<file path="src/rtl/cmods7_ui_pkg.sv">
// cmods7_ui_pkg
//   Shared types and constants for the CmodS7 user-interface controller.
//   - mode_t       : RUN / MENU operating mode
//   - evt_code_t   : event code {btn, is_long}, packs to the 2-bit event bus
//   - cls_state_t  : per-button press classifier states
//   - EVT_DEPTH    : event queue depth, 4 when CMODS7_UI_EVT_FIFO_EN is
//                    defined, otherwise 1 (single holding register)
//   - thermo4()    : 4-segment thermometer of a 0..7 level, clipped at 4
package cmods7_ui_pkg;

    typedef enum logic {
        MODE_RUN  = 1'b0,
        MODE_MENU = 1'b1
    } mode_t;

    typedef struct packed {
        logic btn;
        logic is_long;
    } evt_code_t;

    typedef enum logic [1:0] {
        CLS_WAIT_REL = 2'd0,
        CLS_IDLE     = 2'd1,
        CLS_PRESSED  = 2'd2
    } cls_state_t;

`ifdef CMODS7_UI_EVT_FIFO_EN
    localparam int EVT_DEPTH = 4;
`else
    localparam int EVT_DEPTH = 1;
`endif

    function automatic logic [3:0] thermo4(input logic [2:0] level);
        logic [3:0] bar;
        case (level)
            3'd0:    bar = 4'b0000;
            3'd1:    bar = 4'b0001;
            3'd2:    bar = 4'b0011;
            3'd3:    bar = 4'b0111;
            default: bar = 4'b1111;
        endcase
        return bar;
    endfunction

endpackage

</file>
<file path="src/rtl/cmods7_btn_class.sv">
// cmods7_btn_class
//   Classifies presses of one debounced button as short or long.
//   Ports:
//     clk        in   system clock
//     rst        in   synchronous active-high reset
//     btn_q_i    in   registered button level
//     tick_i     in   1 ms tick, shared between classifiers
//     evt_o      out  one-cycle event strobe
//     evt_long_o out  qualifies evt_o: 1 = long press, 0 = short press
//   Parameter LONG_MS: number of ms ticks that make a press long.
module cmods7_btn_class
    import cmods7_ui_pkg::*;
#(
    parameter int LONG_MS = 1000
) (
    input  logic clk,
    input  logic rst,
    input  logic btn_q_i,
    input  logic tick_i,
    output logic evt_o,
    output logic evt_long_o
);

    localparam int CW = $clog2(LONG_MS + 1);

    cls_state_t    state_q, state_d;
    logic [CW-1:0] ms_cnt_q, ms_cnt_d;

    always_ff @(posedge clk) begin
        if (rst) begin
            state_q  <= CLS_WAIT_REL;
            ms_cnt_q <= '0;
        end else begin
            state_q  <= state_d;
            ms_cnt_q <= ms_cnt_d;
        end
    end

    // The event strobe is combinational from the state so that the pending
    // bit in the parent registers on the same edge the classifier moves on.
    // A release in the same cycle as the final tick counts as short.
    always_comb begin
        state_d    = state_q;
        ms_cnt_d   = ms_cnt_q;
        evt_o      = 1'b0;
        evt_long_o = 1'b0;
        case (state_q)
            CLS_WAIT_REL: begin
                if (!btn_q_i) state_d = CLS_IDLE;
            end
            CLS_IDLE: begin
                if (btn_q_i) begin
                    state_d  = CLS_PRESSED;
                    ms_cnt_d = '0;
                end
            end
            CLS_PRESSED: begin
                if (!btn_q_i) begin
                    evt_o   = 1'b1;
                    state_d = CLS_IDLE;
                end else if (tick_i) begin
                    if (ms_cnt_q == CW'(LONG_MS - 1)) begin
                        evt_o      = 1'b1;
                        evt_long_o = 1'b1;
                        state_d    = CLS_WAIT_REL;
                    end else begin
                        ms_cnt_d = ms_cnt_q + 1'b1;
                    end
                end
            end
            default: state_d = CLS_WAIT_REL;
        endcase
    end

endmodule

</file>
<file path="src/rtl/cmods7_ui_ctrl.sv">
// cmods7_ui_ctrl
//   User-side controller for the CmodS7 board: short/long button events,
//   RUN/MENU mode machine, event queue and LED/RGB drive generation.
//   Ports:
//     clk, rst                 clock, synchronous active-high reset
//     btn_i[1:0]               debounced buttons, active high
//     level_i[2:0]             level shown as a bar in RUN
//     busy_i, fault_i          status inputs for the RGB LED
//     evt_valid_o/evt_ready_i  event handshake
//     evt_code_o[1:0]          {button index, long}
//     evt_drop_o[7:0]          saturating dropped-event count
//     mode_o                   0 = RUN, 1 = MENU
//     menu_sel_o[1:0]          menu selection
//     led_o[3:0]               discrete LEDs
//     led0_r_o/g_o/b_o         RGB LED
//   Macro CMODS7_UI_EVT_FIFO_EN: 4-entry event FIFO when defined, single
//   holding register otherwise.
module cmods7_ui_ctrl
    import cmods7_ui_pkg::*;
#(
    parameter int CLK_FREQ = 12_000_000,
    parameter int LONG_MS  = 1000,
    parameter int BLINK_HZ = 2
) (
    input  logic       clk,
    input  logic       rst,
    input  logic [1:0] btn_i,
    input  logic [2:0] level_i,
    input  logic       busy_i,
    input  logic       fault_i,
    output logic       evt_valid_o,
    input  logic       evt_ready_i,
    output logic [1:0] evt_code_o,
    output logic [7:0] evt_drop_o,
    output logic       mode_o,
    output logic [1:0] menu_sel_o,
    output logic [3:0] led_o,
    output logic       led0_r_o,
    output logic       led0_g_o,
    output logic       led0_b_o
);

    localparam int TICK_DIV  = CLK_FREQ / 1000;
    localparam int BLINK_DIV = CLK_FREQ / (2 * BLINK_HZ);
    localparam int PW        = $clog2(TICK_DIV + 1);
    localparam int BW        = $clog2(BLINK_DIV + 1);

    logic [1:0]    btn_q;
    logic [PW-1:0] presc_q;
    logic          tick;
    logic [BW-1:0] blink_cnt_q;
    logic          blink_q;
    logic [1:0]    cls_evt, cls_long;
    logic [1:0]    pend_q, pend_d, pend_long_q, pend_long_d;
    logic          svc_valid;
    evt_code_t     svc_code;
    mode_t         mode_q, mode_d;
    logic [1:0]    sel_q, sel_d;
    logic          q_wr, q_push, q_pop, q_drop;
    logic [7:0]    drop_q;
    logic [3:0]    led_q, led_d;
    logic          r_q, g_q, b_q, r_d, g_d, b_d;

    // Button sampler is deliberately left out of reset: a button held through
    // reset must already read as pressed on the first cycle afterwards, so
    // that the classifiers stay in WAIT_REL instead of seeing a fresh press.
    always_ff @(posedge clk) begin
        btn_q <= btn_i;
    end

    // Free-running 1 ms prescaler and blink phase generator.
    assign tick = (presc_q == PW'(TICK_DIV - 1));

    always_ff @(posedge clk) begin
        if (rst) begin
            presc_q     <= '0;
            blink_cnt_q <= '0;
            blink_q     <= 1'b1;
        end else begin
            presc_q <= tick ? '0 : presc_q + 1'b1;
            if (blink_cnt_q == BW'(BLINK_DIV - 1)) begin
                blink_cnt_q <= '0;
                blink_q     <= ~blink_q;
            end else begin
                blink_cnt_q <= blink_cnt_q + 1'b1;
            end
        end
    end

    cmods7_btn_class #(.LONG_MS(LONG_MS)) u_cls0 (
        .clk        (clk),
        .rst        (rst),
        .btn_q_i    (btn_q[0]),
        .tick_i     (tick),
        .evt_o      (cls_evt[0]),
        .evt_long_o (cls_long[0])
    );

    cmods7_btn_class #(.LONG_MS(LONG_MS)) u_cls1 (
        .clk        (clk),
        .rst        (rst),
        .btn_q_i    (btn_q[1]),
        .tick_i     (tick),
        .evt_o      (cls_evt[1]),
        .evt_long_o (cls_long[1])
    );

    // Arbiter: one pending event per cycle, button 0 first. A new classifier
    // event overrides the clear of its own pending bit.
    always_comb begin
        svc_valid        = |pend_q;
        svc_code.btn     = ~pend_q[0];
        svc_code.is_long = pend_q[0] ? pend_long_q[0] : pend_long_q[1];
        pend_d           = pend_q;
        pend_long_d      = pend_long_q;
        if (pend_q[0]) begin
            pend_d[0] = 1'b0;
        end else if (pend_q[1]) begin
            pend_d[1] = 1'b0;
        end
        for (int b = 0; b < 2; b++) begin
            if (cls_evt[b]) begin
                pend_d[b]      = 1'b1;
                pend_long_d[b] = cls_long[b];
            end
        end
    end

    // Router: long button 0 toggles the mode, RUN forwards everything else
    // to the queue, MENU consumes short presses as selection moves.
    always_comb begin
        mode_d = mode_q;
        sel_d  = sel_q;
        q_wr   = 1'b0;
        if (svc_valid) begin
            if (!svc_code.btn && svc_code.is_long) begin
                mode_d = (mode_q == MODE_RUN) ? MODE_MENU : MODE_RUN;
            end else if (mode_q == MODE_RUN) begin
                q_wr = 1'b1;
            end else if (!svc_code.is_long) begin
                sel_d = svc_code.btn ? sel_q + 2'd1 : sel_q - 2'd1;
            end
        end
    end

    always_ff @(posedge clk) begin
        if (rst) begin
            pend_q      <= '0;
            pend_long_q <= '0;
            mode_q      <= MODE_RUN;
            sel_q       <= '0;
        end else begin
            pend_q      <= pend_d;
            pend_long_q <= pend_long_d;
            mode_q      <= mode_d;
            sel_q       <= sel_d;
        end
    end

    // Event queue. A pop frees room for a write in the same cycle, so a
    // full queue only drops when the consumer is not accepting.
    assign q_pop = evt_valid_o & evt_ready_i;

`ifdef CMODS7_UI_EVT_FIFO_EN
    evt_code_t  fifo_q [EVT_DEPTH];
    logic [1:0] rd_ptr_q, wr_ptr_q;
    logic [2:0] cnt_q;
    logic       q_full;

    assign q_full = (cnt_q == 3'(EVT_DEPTH));
    assign q_push = q_wr & (~q_full | q_pop);
    assign q_drop = q_wr & q_full & ~q_pop;

    always_ff @(posedge clk) begin
        if (rst) begin
            for (int i = 0; i < EVT_DEPTH; i++) fifo_q[i] <= '0;
            rd_ptr_q <= '0;
            wr_ptr_q <= '0;
            cnt_q    <= '0;
        end else begin
            if (q_push) begin
                fifo_q[wr_ptr_q] <= svc_code;
                wr_ptr_q         <= wr_ptr_q + 2'd1;
            end
            if (q_pop) rd_ptr_q <= rd_ptr_q + 2'd1;
            cnt_q <= cnt_q + {2'b00, q_push} - {2'b00, q_pop};
        end
    end

    assign evt_valid_o = (cnt_q != 3'd0);
    assign evt_code_o  = fifo_q[rd_ptr_q];
`else
    logic      hold_valid_q;
    evt_code_t hold_code_q;

    assign q_push = q_wr & (~hold_valid_q | q_pop);
    assign q_drop = q_wr & hold_valid_q & ~q_pop;

    always_ff @(posedge clk) begin
        if (rst) begin
            hold_valid_q <= 1'b0;
            hold_code_q  <= '0;
        end else if (q_push) begin
            hold_valid_q <= 1'b1;
            hold_code_q  <= svc_code;
        end else if (q_pop) begin
            hold_valid_q <= 1'b0;
        end
    end

    assign evt_valid_o = hold_valid_q;
    assign evt_code_o  = hold_code_q;
`endif

    // Saturating dropped-event counter.
    always_ff @(posedge clk) begin
        if (rst) begin
            drop_q <= '0;
        end else if (q_drop && drop_q != 8'hFF) begin
            drop_q <= drop_q + 8'd1;
        end
    end

    // LED generator: bar graph in RUN, blinking one-hot selection in MENU,
    // RGB by fault > busy > MENU > idle priority.
    always_comb begin
        led_d = (mode_q == MODE_RUN) ? thermo4(level_i)
                                     : ((4'b0001 << sel_q) & {4{blink_q}});
        r_d = 1'b0;
        g_d = 1'b0;
        b_d = 1'b0;
        if (fault_i) begin
            r_d = blink_q;
        end else if (busy_i) begin
            b_d = 1'b1;
        end else if (mode_q == MODE_MENU) begin
            g_d = 1'b1;
            b_d = 1'b1;
        end else begin
            g_d = 1'b1;
        end
    end

    always_ff @(posedge clk) begin
        if (rst) begin
            led_q <= '0;
            r_q   <= 1'b0;
            g_q   <= 1'b0;
            b_q   <= 1'b0;
        end else begin
            led_q <= led_d;
            r_q   <= r_d;
            g_q   <= g_d;
            b_q   <= b_d;
        end
    end

    assign evt_drop_o = drop_q;
    assign mode_o     = mode_q;
    assign menu_sel_o = sel_q;
    assign led_o      = led_q;
    assign led0_r_o   = r_q;
    assign led0_g_o   = g_q;
    assign led0_b_o   = b_q;

endmodule

</file>
<file path="config.mk">
export PLATFORM = ihp-sg13g2
export DESIGN_NAME = cmods7_ui_ctrl
export DESIGN_NICKNAME = d
export VERILOG_FILES = /design/src/rtl/cmods7_ui_pkg.sv /design/src/rtl/cmods7_btn_class.sv /design/src/rtl/cmods7_ui_ctrl.sv
export SDC_FILE = /design/constraint.sdc
export NUM_CORES = 1
export LEC_CHECK = 0
export BUFFER_PORTS_ARGS = -buffer_cell sg13g2_buf_4
export CELL_PAD_IN_SITES_DETAIL_PLACEMENT = 2
export CELL_PAD_IN_SITES_GLOBAL_PLACEMENT = 2
export CORE_AREA = 25 25 161 177
export CTS_CLUSTER_DIAMETER = 120
export DETAILED_ROUTE_END_ITERATION = 12
export DIE_AREA = 0 0 186 202
export GPL_TIMING_DRIVEN = 0
export PLACE_DENSITY_LB_ADDON = 0.1
export SLEW_MARGIN = 40
export SYNTH_ARGS = -nofsm -noshare
export SYNTH_HDL_FRONTEND = slang
export SYNTH_HIERARCHICAL = 1
export SYNTH_SLANG_ARGS = --single-unit
export TNS_END_PERCENT = 5
</file>
<file path="constraint.sdc">
create_clock -name clk -period 1.8 [get_ports clk]
set_input_delay 0.18 -clock clk [delete_from_list [all_inputs] [get_ports clk]]
set_output_delay 0.18 -clock clk [all_outputs]
set_load 0.005 [all_outputs]
</file>
==> results.ini, run 1 <==
[global_routing]
grt_pass1_vias=3839
grt_max_degree=17
track_usage_pct=5.65
grt_pass1_wl_um=24800
grt-ovfl-total=0
antenna_found_initial=0

[floorplanning]
rows=39
die_area_um2=37600
n_tap_cell=0
core_area_um2=20000
die_w_um=186
die_y_um=202
initial_core_util_pct=40.7
ios=31

[finish]
fillers=1240
final_cells=629
drive_above_1_share_pct=12.6
diodes=0
area_growth_pct=25.2
fin_nets=633
final_cell_area_um2=10200

[critical_path]
cp.required_ps=1960
reg2regPathDepth=9
crit_chain=and4_1 -> buf_2 -> nand2_1 -> nor3_2 -> nand2_2 -> or2_1 -> a21oi_2 -> nand4_1 -> a21oi_1
crit_buf_inv=1
reg2reg_slack_ps=170
crit_path_end_kind=flip-flop
max_stage_delay_ps=220
worstSetupPathType=flip-flop to flip-flop
start_kind=flip-flop
arrival_ps=1790
crit_slowest_cell=nor3_2
rr_startpoint=presc_q[2]$_SDFF_PP0_
cp_max_fo=8
critical_path.top_delay_family=simple AND/OR/NAND/NOR gates
r2r_end=u_cls1/ms_cnt_q[2]$_SDFFE_PP0P_

[worst_hold_path]
hp-class=primary input to flip-flop
hold_end=led0_b_o$_SDFF_PP0_
hold_depth=2
min_from=fault_i

[sta]
rsz0062_at_grt=no
fin_crit_ps=1630
relSlewSlack_pct=82.8
final_hold_viol_count=0
tns_ps=0
timing.final.crit_share_pct=90.3
fmax_mhz=615
fin_skew_ps=4.98
whs_ps=40.5
final-max-slew-violation-count=0
setup_viol_count_final=0
drv_fanout=1
setup_ws_ps=175
worst_pin_slew_ps=431

[clock_tree]
cts_sinks=88
cts_buffers=17
htree_levels=4
root_buffer=buf_8
cts_tree=built
cts_buffer_depth=2
clkTransAtPathRegs_ps=30
clkLatencyLatePin_ps=300

[place]
place_inst=596
detailed_place_hpwl_um=11100
io_buffer_count=30
pre_cts_ws_ps=-61.3
gp_congestion=0.536
dpl_cell_area_um2=9270

[yosys]
syn-cell-area_um2=8120
synth-simple-area-share_pct=26.5
synth-warning-count=5
syn_avg_cell_area_um2=17.4
synth_seq_area_share_pct=53.1
synth_top_area_share_pct=53.1
ys.flop_type=dfrbpq_1
yosys.area_share.xor_xnor_pct=7.51
synth_area_leaders=dfrbpq_1 (53%), nor2_1 (4.9%), xnor2_1 (4.3%)
ys_seq_elements=88
synthDistinctLibCells=35
synth_comb_area_leader=simple AND/OR/NAND/NOR gates
yosysMostFrequentCell=dfrbpq_1
synth_top_cell_by_area=dfrbpq_1
synth_common_cells=dfrbpq_1 (88), nor2_1 (55), a21oi_1 (38)
synthCells=468
synth_compound_area_share_pct=8.29
muxShareOfSynthArea_pct=0.670

[routing]
wl_metal2_um=8740
first_pass_iters=4
wl_metal4_um=51
wl_per_cell_um=23.8
antenna_left=0
wl_metal3_um=6200
drc_errors=0
routed_wl_um=15000
num_vias=3488
viasPerCell=5.55
initialDrtViolationCount=195

[power_and_ir_drop]
peakVddDrop_v=0.00873
powerDensity_nw_per_um2=470
p_leak_uw=0.652

[run_status]
outcome=finished, violations left
failed_checks=max-fanout violations

[run]
cap_violations=0

==> stage by stage <==
step	utilization, %	total power, uW
after global placement	46.0	2830
after floorplan	-	2780
after CTS	50.6	4830
after global routing	51.0	4930
after detailed placement	46.5	2840
final	51.0	4780
==> routing by layer <==
metal / part of all wire, % / global-route usage [%] / vias to the layer above
Metal3: 41 / 8.41 / 14
Metal5: 0 / 0 / -
Metal2: 58 / 14.8 / 1569
Metal4: 0.34 / 0 / 0
Metal1: - / - / 1905
==> worst max-delay path by stage <==
stage / startpoint / end / slack (ps) / cells after the start
final: presc_q[2]$_SDFF_PP0_ / u_cls1/ms_cnt_q[2]$_SDFFE_PP0P_ / 170 / 9
after global routing: presc_q[2]$_SDFF_PP0_ / u_cls0/ms_cnt_q[2]$_SDFFE_PP0P_ / 4 / 9
after CTS: blink_cnt_q[0]$_SDFF_PP0_ / blink_cnt_q[18]$_SDFF_PP0_ / 60 / 9
after detailed placement: presc_q[0]$_SDFF_PP0_ / u_cls0/ms_cnt_q[2]$_SDFFE_PP0P_ / -60 / 9
after global placement: presc_q[0]$_SDFF_PP0_ / u_cls0/ms_cnt_q[6]$_SDFFE_PP0P_ / -40 / 9
after floorplan: presc_q[1]$_SDFF_PP0_ / u_cls0/ms_cnt_q[3]$_SDFFE_PP0P_ / 270 / 10
==> cell usage in the layout (no fill, tap or decap), types with 5 or more instances in the layout <==
| cell | n |
|---|---|
| a21oi_1 | 38 |
| and2_1 | 7 |
| and3_1 | 6 |
| buf_1 | 20 |
| buf_16 | 17 |
| buf_2 | 5 |
| buf_4 | 31 |
| dfrbpq_1 | 88 |
| inv_1 | 27 |
| nand2_1 | 29 |
| nand2b_1 | 17 |
| nand3_1 | 14 |
| nand3b_1 | 9 |
| nand4_1 | 18 |
| nor2_1 | 55 |
| nor2_2 | 10 |
| nor2b_1 | 10 |
| nor3_1 | 20 |
| nor4_1 | 11 |
| o21ai_1 | 21 |
| or2_1 | 9 |
| tiehi | 88 |
| xnor2_1 | 24 |
| xor2_1 | 18 |
==> sequential cells by signal, summed over array words and instances, names as in the netlist, 4 cells and up <==
signal / cells
blink_cnt_q: 22
led_o: 4
u_cls0/ms_cnt_q: 10
evt_drop_o: 8
presc_q: 14
u_cls1/ms_cnt_q: 10
==> final cells by class <==
cell class,instances,area [um2],area share [%]
clock inverters,8,43.5,0.428
clock buffers,17,749,7.37
multi-input cells,345,3500,34.4
repair buffers,51,628,6.17
tie cells,88,639,6.28
inverters,19,103,1.02
flip-flops and latches,88,4310,42.4
plain buffers,13,194,1.91
==> report_power, final <==
part	switching [uW]	internal, uW	total, uW
sequential	15.4	2670	2690
clock	619	1340	1960
combinational	76.4	58.6	135
total	711	4070	4780
==> logic make-up after synthesis <==
kind of cell / Yosys count
other: 3
buffers and inverters: 32
multiplexers: 3
AO/OA/AOI/OAI: 69
AND/OR/NAND/NOR: 231
XOR/XNOR: 42
flip-flops: 88
==> what timing repair did <==
item / in CTS / in global routing
hold endpoints to repair: 2 / 1
cloned: 0 / 0
pin swaps: 0 / 2
setup buffers: 0 / 4
endpoints found under the setup margin: 23 / 22
gates resized for setup: 2 / 2
hold buffers: 2 / 2
==> worst reg2reg max path, delay by kind of cell (launching register included) <==
| family | cells | stage delay, ps |
|---|---|---|
| AOI/OAI and AO/OA | 2 | 280 |
| and+or+nand+nor | 6 | 890 |
| buffers and inverters | 1 | 110 |
| DFF | 1 | 210 |
No activity file was read; power rests on OpenSTA's default activity.
==> inputs of run 2 (changes only) <==
--- a/config.mk
+++ b/config.mk
@@ -5,13 +5,13 @@
 export SDC_FILE = /design/constraint.sdc
 export NUM_CORES = 1
 export LEC_CHECK = 0
-export BUFFER_PORTS_ARGS = -buffer_cell sg13g2_buf_4
 export CELL_PAD_IN_SITES_DETAIL_PLACEMENT = 2
 export CELL_PAD_IN_SITES_GLOBAL_PLACEMENT = 2
-export CORE_AREA = 25 25 161 177
+export CORE_AREA = 25 25 158 174
 export CTS_CLUSTER_DIAMETER = 120
 export DETAILED_ROUTE_END_ITERATION = 12
-export DIE_AREA = 0 0 186 202
+export DIE_AREA = 0 0 183 199
+export DONT_BUFFER_PORTS = 1
 export GPL_TIMING_DRIVEN = 0
 export PLACE_DENSITY_LB_ADDON = 0.1
 export SLEW_MARGIN = 40
==> run 2 against run 1 <==
  * The run still ends with max-fanout violations unresolved
  * Via count down 1.7%
  * Clock power barely moved
  * Clock skew down 0.65 ps
  * Worst hold slack got worse by 17 ps
  * Routed wire length shrank 2.2%
  * Register-to-register slack worse by 20 ps
  * First-iteration DRC count shrank 23%
  * Critical path type unchanged
==> results.ini, run 2 (synthesis results as in run 1) <==
[run_status]
outcome=finished, violations left  ; unchanged
failed_checks=max-fanout violations  ; unchanged

[routing]
initialDrtViolationCount=150  ; was 195
wl_per_cell_um=24.5  ; was 23.8 um
wl_metal2_um=8530  ; was 8740 um
wl_metal4_um=83  ; was 51 um
wl_metal3_um=6040  ; was 6200 um
first_pass_iters=4  ; unchanged
num_vias=3430  ; was 3,488
antenna_left=0  ; unchanged
routed_wl_um=14700  ; was 15,000 um
viasPerCell=5.74  ; was 5.55
drc_errors=0  ; unchanged

[sta]
fmax_mhz=608  ; was 615 MHz
drv_fanout=1  ; unchanged
fin_skew_ps=4.33  ; was 4.98 ps
rsz0062_at_grt=no  ; unchanged
final-max-slew-violation-count=0  ; unchanged
timing.final.crit_share_pct=91.4  ; was 90.3%
worst_pin_slew_ps=438  ; was 431 ps
fin_crit_ps=1650  ; was 1630 ps
relSlewSlack_pct=82.5  ; was 82.8%
setup_viol_count_final=0  ; unchanged
whs_ps=23.2  ; was 40.5 ps
final_hold_viol_count=0  ; unchanged
setup_ws_ps=154  ; was 175 ps
tns_ps=0  ; unchanged

[finish]
diodes=0  ; unchanged
largest-register=blink_cnt_q  ; unchanged
area_growth_pct=20.1  ; was 25.2%
final_core_util_pct=50.0  ; was 51.0%
fillers=1232  ; was 1,240
largest_register_ffs=22  ; unchanged
drive_above_1_share_pct=8.19  ; was 12.6%
final_cell_area_um2=9760  ; was 10,200 um2
final_cell_mix=dfrbpq_1 (88), tiehi (88), nor2_1 (55)  ; unchanged
largest_registers=blink_cnt_q x22, presc_q x14  ; unchanged
fin_nets=602  ; was 633

[global_routing]
grt_pass1_vias=3796  ; was 3,839
grt_pass1_wl_um=24200  ; was 24,800 um
grt_max_degree=17  ; unchanged
antenna_found_initial=0  ; unchanged
track_usage_pct=5.74  ; was 5.65%
grt-ovfl-total=0  ; unchanged

[critical_path]
endpoint=u_cls0/ms_cnt_q[2]$_SDFFE_PP0P_  ; was u_cls1/ms_cnt_q[2]$_SDFFE_PP0P_
r2r_end=u_cls0/ms_cnt_q[2]$_SDFFE_PP0P_  ; was u_cls1/ms_cnt_q[2]$_SDFFE_PP0P_
rr_startpoint=presc_q[2]$_SDFF_PP0_  ; unchanged
worstSetupPathType=flip-flop to flip-flop  ; unchanged
cp.required_ps=1960  ; about the same
crit_path_end_kind=flip-flop  ; unchanged
reg2reg_slack_ps=150  ; was 170 ps
reg2regPathDepth=10  ; was 9
arrival_ps=1810  ; was 1790 ps
start_kind=flip-flop  ; unchanged
cp-startpoint=presc_q[2]$_SDFF_PP0_  ; unchanged
cp_max_fo=8  ; unchanged

[clock_tree]
htree_levels=4  ; unchanged
cts_tree=built  ; unchanged
cts_sinks=88  ; unchanged
clkLatencyLatePin_ps=300  ; about the same
root_buffer=buf_8  ; unchanged
cts_buffer_depth=2  ; unchanged
cts_buffers=17  ; unchanged
clkTransAtPathRegs_ps=30  ; about the same

[place]
detailed_place_hpwl_um=10700  ; was 11,100 um
io_buffer_count=0  ; was 30
pre_cts_ws_ps=-105  ; was -61.3 ps
gp_congestion=0.516  ; was 0.536
dpl_cell_area_um2=8820  ; was 9270 um2

[floorplanning]
rows=39  ; unchanged
die_area_um2=36400  ; was 37,600 um2
die_y_um=199  ; was 202 um
initial_core_util_pct=41.6  ; was 40.7%
ios=31  ; unchanged
core_area_um2=19500  ; was 20,000 um2
die_w_um=183  ; was 186 um
n_tap_cell=0  ; unchanged

[power_and_ir_drop]
powerDensity_nw_per_um2=488  ; was 470 nW/um2
peakVddDrop_v=0.0171  ; was 0.00873 V
p_leak_uw=0.643  ; was 0.652 uW

[run]
cap_violations=0  ; unchanged

[worst_hold_path]
hp-class=primary input to flip-flop  ; unchanged

==> run 2: timing repair <==
action | in CTS | in global routing
hold endpoints to repair | 8 | 0
pin swaps | 0 | 3
setup endpoints to repair | 24 | 19
resized for setup | 2 | 1
setup buffers | 0 | 3
hold buffers | 6 | 0
==> run 2: per-stage QoR <==
stage               std cells  power, uW
floorplan                 553       2780
global placement          553       2800
detailed placement        564       2810
CTS                       595       4800
global route              598       4900
finish                    598       4760
==> run 2: worst max-delay path, stage by stage, from the launching register on <==
cell,delay (ps)
dfrbpq_1,220
and4_1,170
buf_2,110
nand2_1,100
nor3_2,190
nand2_1,140
or2_1,150
a21oi_2,80
buf_8,100
nand4_1,140
a21oi_1,110
==> run 2: area by class of cell <==
type                    count  area [um2]  area share, %
flip-flops and latches     88        4310           44.2
tie cells                  88         639           6.54
inverters                  19         103           1.06
clock buffers              17         749           7.68
plain buffers              13         194           1.99
clock inverters             8        43.5          0.446
repair buffers             20         220           2.25
multi-input cells         345        3500           35.9
==> run 2: power breakdown <==
part | internal (uW) | total [uW] | switching [uW]
sequential | 2670 | 2690 | 16.1
clock | 1340 | 1960 | 617
combinational | 43.2 | 112 | 69.2
total | 4060 | 4760 | 703
==> run 2: worst min path at each step <==
| stage | to | startpoint | slack [ps] | cells past startpoint |
|---|---|---|---|---|
| 6_report | u_cls0/ms_cnt_q[9]$_SDFFE_PP0P_ | rst | 20 | 2 |
| 5_1_grt | u_cls0/ms_cnt_q[9]$_SDFFE_PP0P_ | rst | 20 | 2 |
| 4_1_cts | led0_b_o$_SDFF_PP0_ | busy_i | 10 | 2 |
| 3_5_place_dp | btn_q[1]$_DFF_P_ | btn_i[1] | 210 | 0 |
| 3_3_place_gp | btn_q[0]$_DFF_P_ | btn_i[0] | 210 | 0 |
| 2_1_floorplan | btn_q[0]$_DFF_P_ | btn_i[0] | 210 | 0 |
==> run 2: metal layers <==
layer,global-route usage (%),vias up,part of all wire [%]
Metal3,8.52,22,41
Metal2,15.2,1557,58
Metal5,0,-,0
Metal1,-,1851,-
Metal4,0,0,0.57
==> inputs of run 3 (changes only) <==
--- a/config.mk
+++ b/config.mk
@@ -5,15 +5,13 @@
 export SDC_FILE = /design/constraint.sdc
 export NUM_CORES = 1
 export LEC_CHECK = 0
-export CELL_PAD_IN_SITES_DETAIL_PLACEMENT = 2
-export CELL_PAD_IN_SITES_GLOBAL_PLACEMENT = 2
-export CORE_AREA = 25 25 158 174
+export CORE_AREA = 25 25 136 150
 export CTS_CLUSTER_DIAMETER = 120
 export DETAILED_ROUTE_END_ITERATION = 12
-export DIE_AREA = 0 0 183 199
+export DIE_AREA = 0 0 161 175
 export DONT_BUFFER_PORTS = 1
 export GPL_TIMING_DRIVEN = 0
-export PLACE_DENSITY_LB_ADDON = 0.1
+export PLACE_DENSITY = 0.8
 export SLEW_MARGIN = 40
 export SYNTH_ARGS = -nofsm -noshare
 export SYNTH_HDL_FRONTEND = slang
==> run 3 against run 2 <==
  * The run still ends with max-fanout violations unresolved
  * Sequential share of layout area is 1.3 points higher
  * Critical path type unchanged
  * Non-clock buffer count increased by 4
  * Die area shrank 23%
  * First-iteration DRC count rose by 37%
==> results.ini, run 3 (synthesis results as in run 1) <==
[clock_tree]
clkLatencyLatePin_ps=330  ; was 300 ps
clkTransAtPathRegs_ps=30  ; about the same
cts_buffers=17  ; unchanged
root_buffer=buf_4  ; was buf_8
cts_buffer_depth=2  ; unchanged
cts_tree=built  ; unchanged
cts_sinks=88  ; unchanged
htree_levels=4  ; unchanged

[critical_path]
crit_buf_inv=3  ; was 2
crit_chain=and4_1 -> buf_2 -> nand2_1 -> nor3_2 -> buf_8 -> nand2_1 -> mux2_1 -> a21o_1 -> buf_8 -> a221oi_1 -> nor2_1  ; was and4_1 -> buf_2 -> nand2_1 -> nor3_2 -> nand2_1 -> or2_1 -> a21oi_2 -> buf_8 -> nand4_1 -> a21oi_1
reg2reg_slack_ps=170  ; was 150 ps
cp_max_fo=8  ; unchanged
worstSetupPathType=flip-flop to flip-flop  ; unchanged
critical_path.top_delay_family=simple AND/OR/NAND/NOR gates  ; unchanged
cp-startpoint=presc_q[0]$_SDFF_PP0_  ; was presc_q[2]$_SDFF_PP0_
start_kind=flip-flop  ; unchanged
crit_slowest_cell=dfrbpq_1  ; unchanged
arrival_ps=1840  ; was 1810 ps
crit_path_end_kind=flip-flop  ; unchanged
cp.required_ps=2010  ; was 1960 ps
reg2regPathDepth=11  ; was 10
max_stage_delay_ps=230  ; was 220 ps
rr_startpoint=presc_q[0]$_SDFF_PP0_  ; was presc_q[2]$_SDFF_PP0_
r2r_end=u_cls1/ms_cnt_q[4]$_SDFFE_PP0P_  ; was u_cls0/ms_cnt_q[2]$_SDFFE_PP0P_

[floorplanning]
core_area_um2=13400  ; was 19,500 um2
die_y_um=175  ; was 199 um
die_area_um2=28200  ; was 36,400 um2
ios=31  ; unchanged
initial_core_util_pct=60.8  ; was 41.6%
die_w_um=161  ; was 183 um
n_tap_cell=0  ; unchanged
rows=32  ; was 39

[run_status]
failed_checks=max-fanout violations  ; unchanged
outcome=finished, violations left  ; unchanged

[global_routing]
grt_pass1_wl_um=20500  ; was 24,200 um
use_metal3_pct=9.13  ; was 8.52%
grt_use_metal2_pct=16.7  ; was 15.2%
grt-ovfl-total=0  ; unchanged
antenna_found_initial=0  ; unchanged
track_usage_pct=6.23  ; was 5.74%
busiest_layer=Metal2  ; unchanged
grt_pass1_vias=3418  ; was 3,796
metal4_usage_pct=0  ; unchanged
grt_max_degree=17  ; unchanged

[sta]
worst_pin_slew_ps=393  ; was 438 ps
final_hold_viol_count=0  ; unchanged
fin_crit_ps=1630  ; was 1650 ps
fin_skew_ps=3.50  ; was 4.33 ps
drv_fanout=1  ; unchanged
relSlewSlack_pct=84.3  ; was 82.5%
rsz0062_at_grt=no  ; unchanged
fmax_mhz=614  ; was 608 MHz
final-max-slew-violation-count=0  ; unchanged
tns_ps=0  ; unchanged
timing.final.crit_share_pct=90.5  ; was 91.4%
setup_viol_count_final=0  ; unchanged
whs_ps=18.4  ; was 23.2 ps

[run]
cap_violations=0  ; unchanged

[routing]
drc_errors=0  ; unchanged
first_pass_iters=4  ; unchanged
wl_per_cell_um=20.6  ; was 24.5 um
routed_wl_um=12400  ; was 14,700 um
viasPerCell=5.73  ; was 5.74
antenna_left=0  ; unchanged
initialDrtViolationCount=206  ; was 150
num_vias=3450  ; was 3,430

[finish]
fillers=640  ; was 1,232
final_cell_mix=dfrbpq_1 (88), tiehi (88), nor2_1 (55)  ; unchanged
fin_nets=606  ; was 602
largest_register_ffs=22  ; unchanged
final_core_util_pct=71.0  ; was 50.0%
largest_registers=blink_cnt_q x22, presc_q x14  ; unchanged
diodes=0  ; unchanged
largest-register=blink_cnt_q  ; unchanged
drive_above_1_share_pct=8.14  ; was 8.19%
area_growth_pct=16.8  ; was 20.1%

[power_and_ir_drop]
p_leak_uw=0.285  ; was 0.643 uW
peakVddDrop_v=0.00417  ; was 0.0171 V
finalPower_uw=3970  ; was 4760 uW
powerDensity_nw_per_um2=419  ; was 488 nW/um2

[place]
io_buffer_count=0  ; unchanged
gp_congestion=0.517  ; was 0.516
detailed_place_hpwl_um=9120  ; was 10,700 um

[worst_hold_path]
hold_end=evt_drop_o[6]$_SDFFE_PP0P_  ; was u_cls0/ms_cnt_q[9]$_SDFFE_PP0P_
hp-class=primary input to flip-flop  ; unchanged
hold_depth=3  ; was 2
min_from=rst  ; unchanged

## run 3: cell count changes in the layout (fill, tap and decap cells not counted), sizes merged
cell,previous run,this run
buf,44,42
dlygate4sd3,6,12
## run 3: area by class of cell
type,instances,area (um2),area share (%)
Sequential cell,88,4310,45.4
Multi-Input combinational cell,345,3500,36.9
Tie cell,88,639,6.73
Clock buffer,17,392,4.13
Timing Repair Buffer,24,303,3.19
Buffer,13,194,2.05
Inverter,19,103,1.09
Clock inverter,8,43.5,0.459
## run 3: worst max-delay path by stage
| stage | endpoint | slack (ps) | cells past startpoint |
|---|---|---|---|
| after floorplan | u_cls0/ms_cnt_q[3]$_SDFFE_PP0P_ | 270 | 10 |
| after global placement | u_cls1/ms_cnt_q[4]$_SDFFE_PP0P_ | 30 | 10 |
| after detailed placement | u_cls1/ms_cnt_q[4]$_SDFFE_PP0P_ | -7 | 10 |
| after CTS | blink_cnt_q[2]$_SDFF_PP0_ | 90 | 9 |
| after global routing | u_cls0/ms_cnt_q[5]$_SDFFE_PP0P_ | 20 | 10 |
| final | u_cls1/ms_cnt_q[4]$_SDFFE_PP0P_ | 170 | 11 |
## run 3: worst register-to-register path: cells and delay by family, from the launching register on
| kind | cells | stage delay, ps |
|---|---|---|
| DFF | 1 | 230 |
| buffers and inverters | 3 | 320 |
| and+or+nand+nor | 5 | 540 |
| muxes | 1 | 140 |
| AOI/OAI and AO/OA | 2 | 290 |
## run 3: what timing repair did
item	in CTS	in global routing
setup buffers	0	1
hold endpoints to repair	14	2
pin swaps	0	1
resized for setup	2	1
hold buffers	11	1
setup endpoints to repair	4	16
## run 3: stage by stage
stage               std cells  instance area (um2)  setup WS, ps
floorplan                 553                 8740           273
global placement          553                 8740          30.4
detailed placement        564                 8820         -7.33
CTS                       600                 9440          91.8
global route              602                 9490          18.9
finish                    602                 9490           171
## run 3: routing by layer
layer | vias to the layer above | routed length (um)
Metal1 | 1858 | -
Metal2 | 1514 | 6840
Metal3 | 76 | 5040
Metal4 | 2 | 471
Metal5 | - | 36
## run 3: power by group
| group | internal, uW | switching [uW] |
|---|---|---|
| logic | 49.8 | 67.8 |
| clock network | 683 | 488 |
| registers | 2670 | 15.4 |
| total | 3400 | 571 |
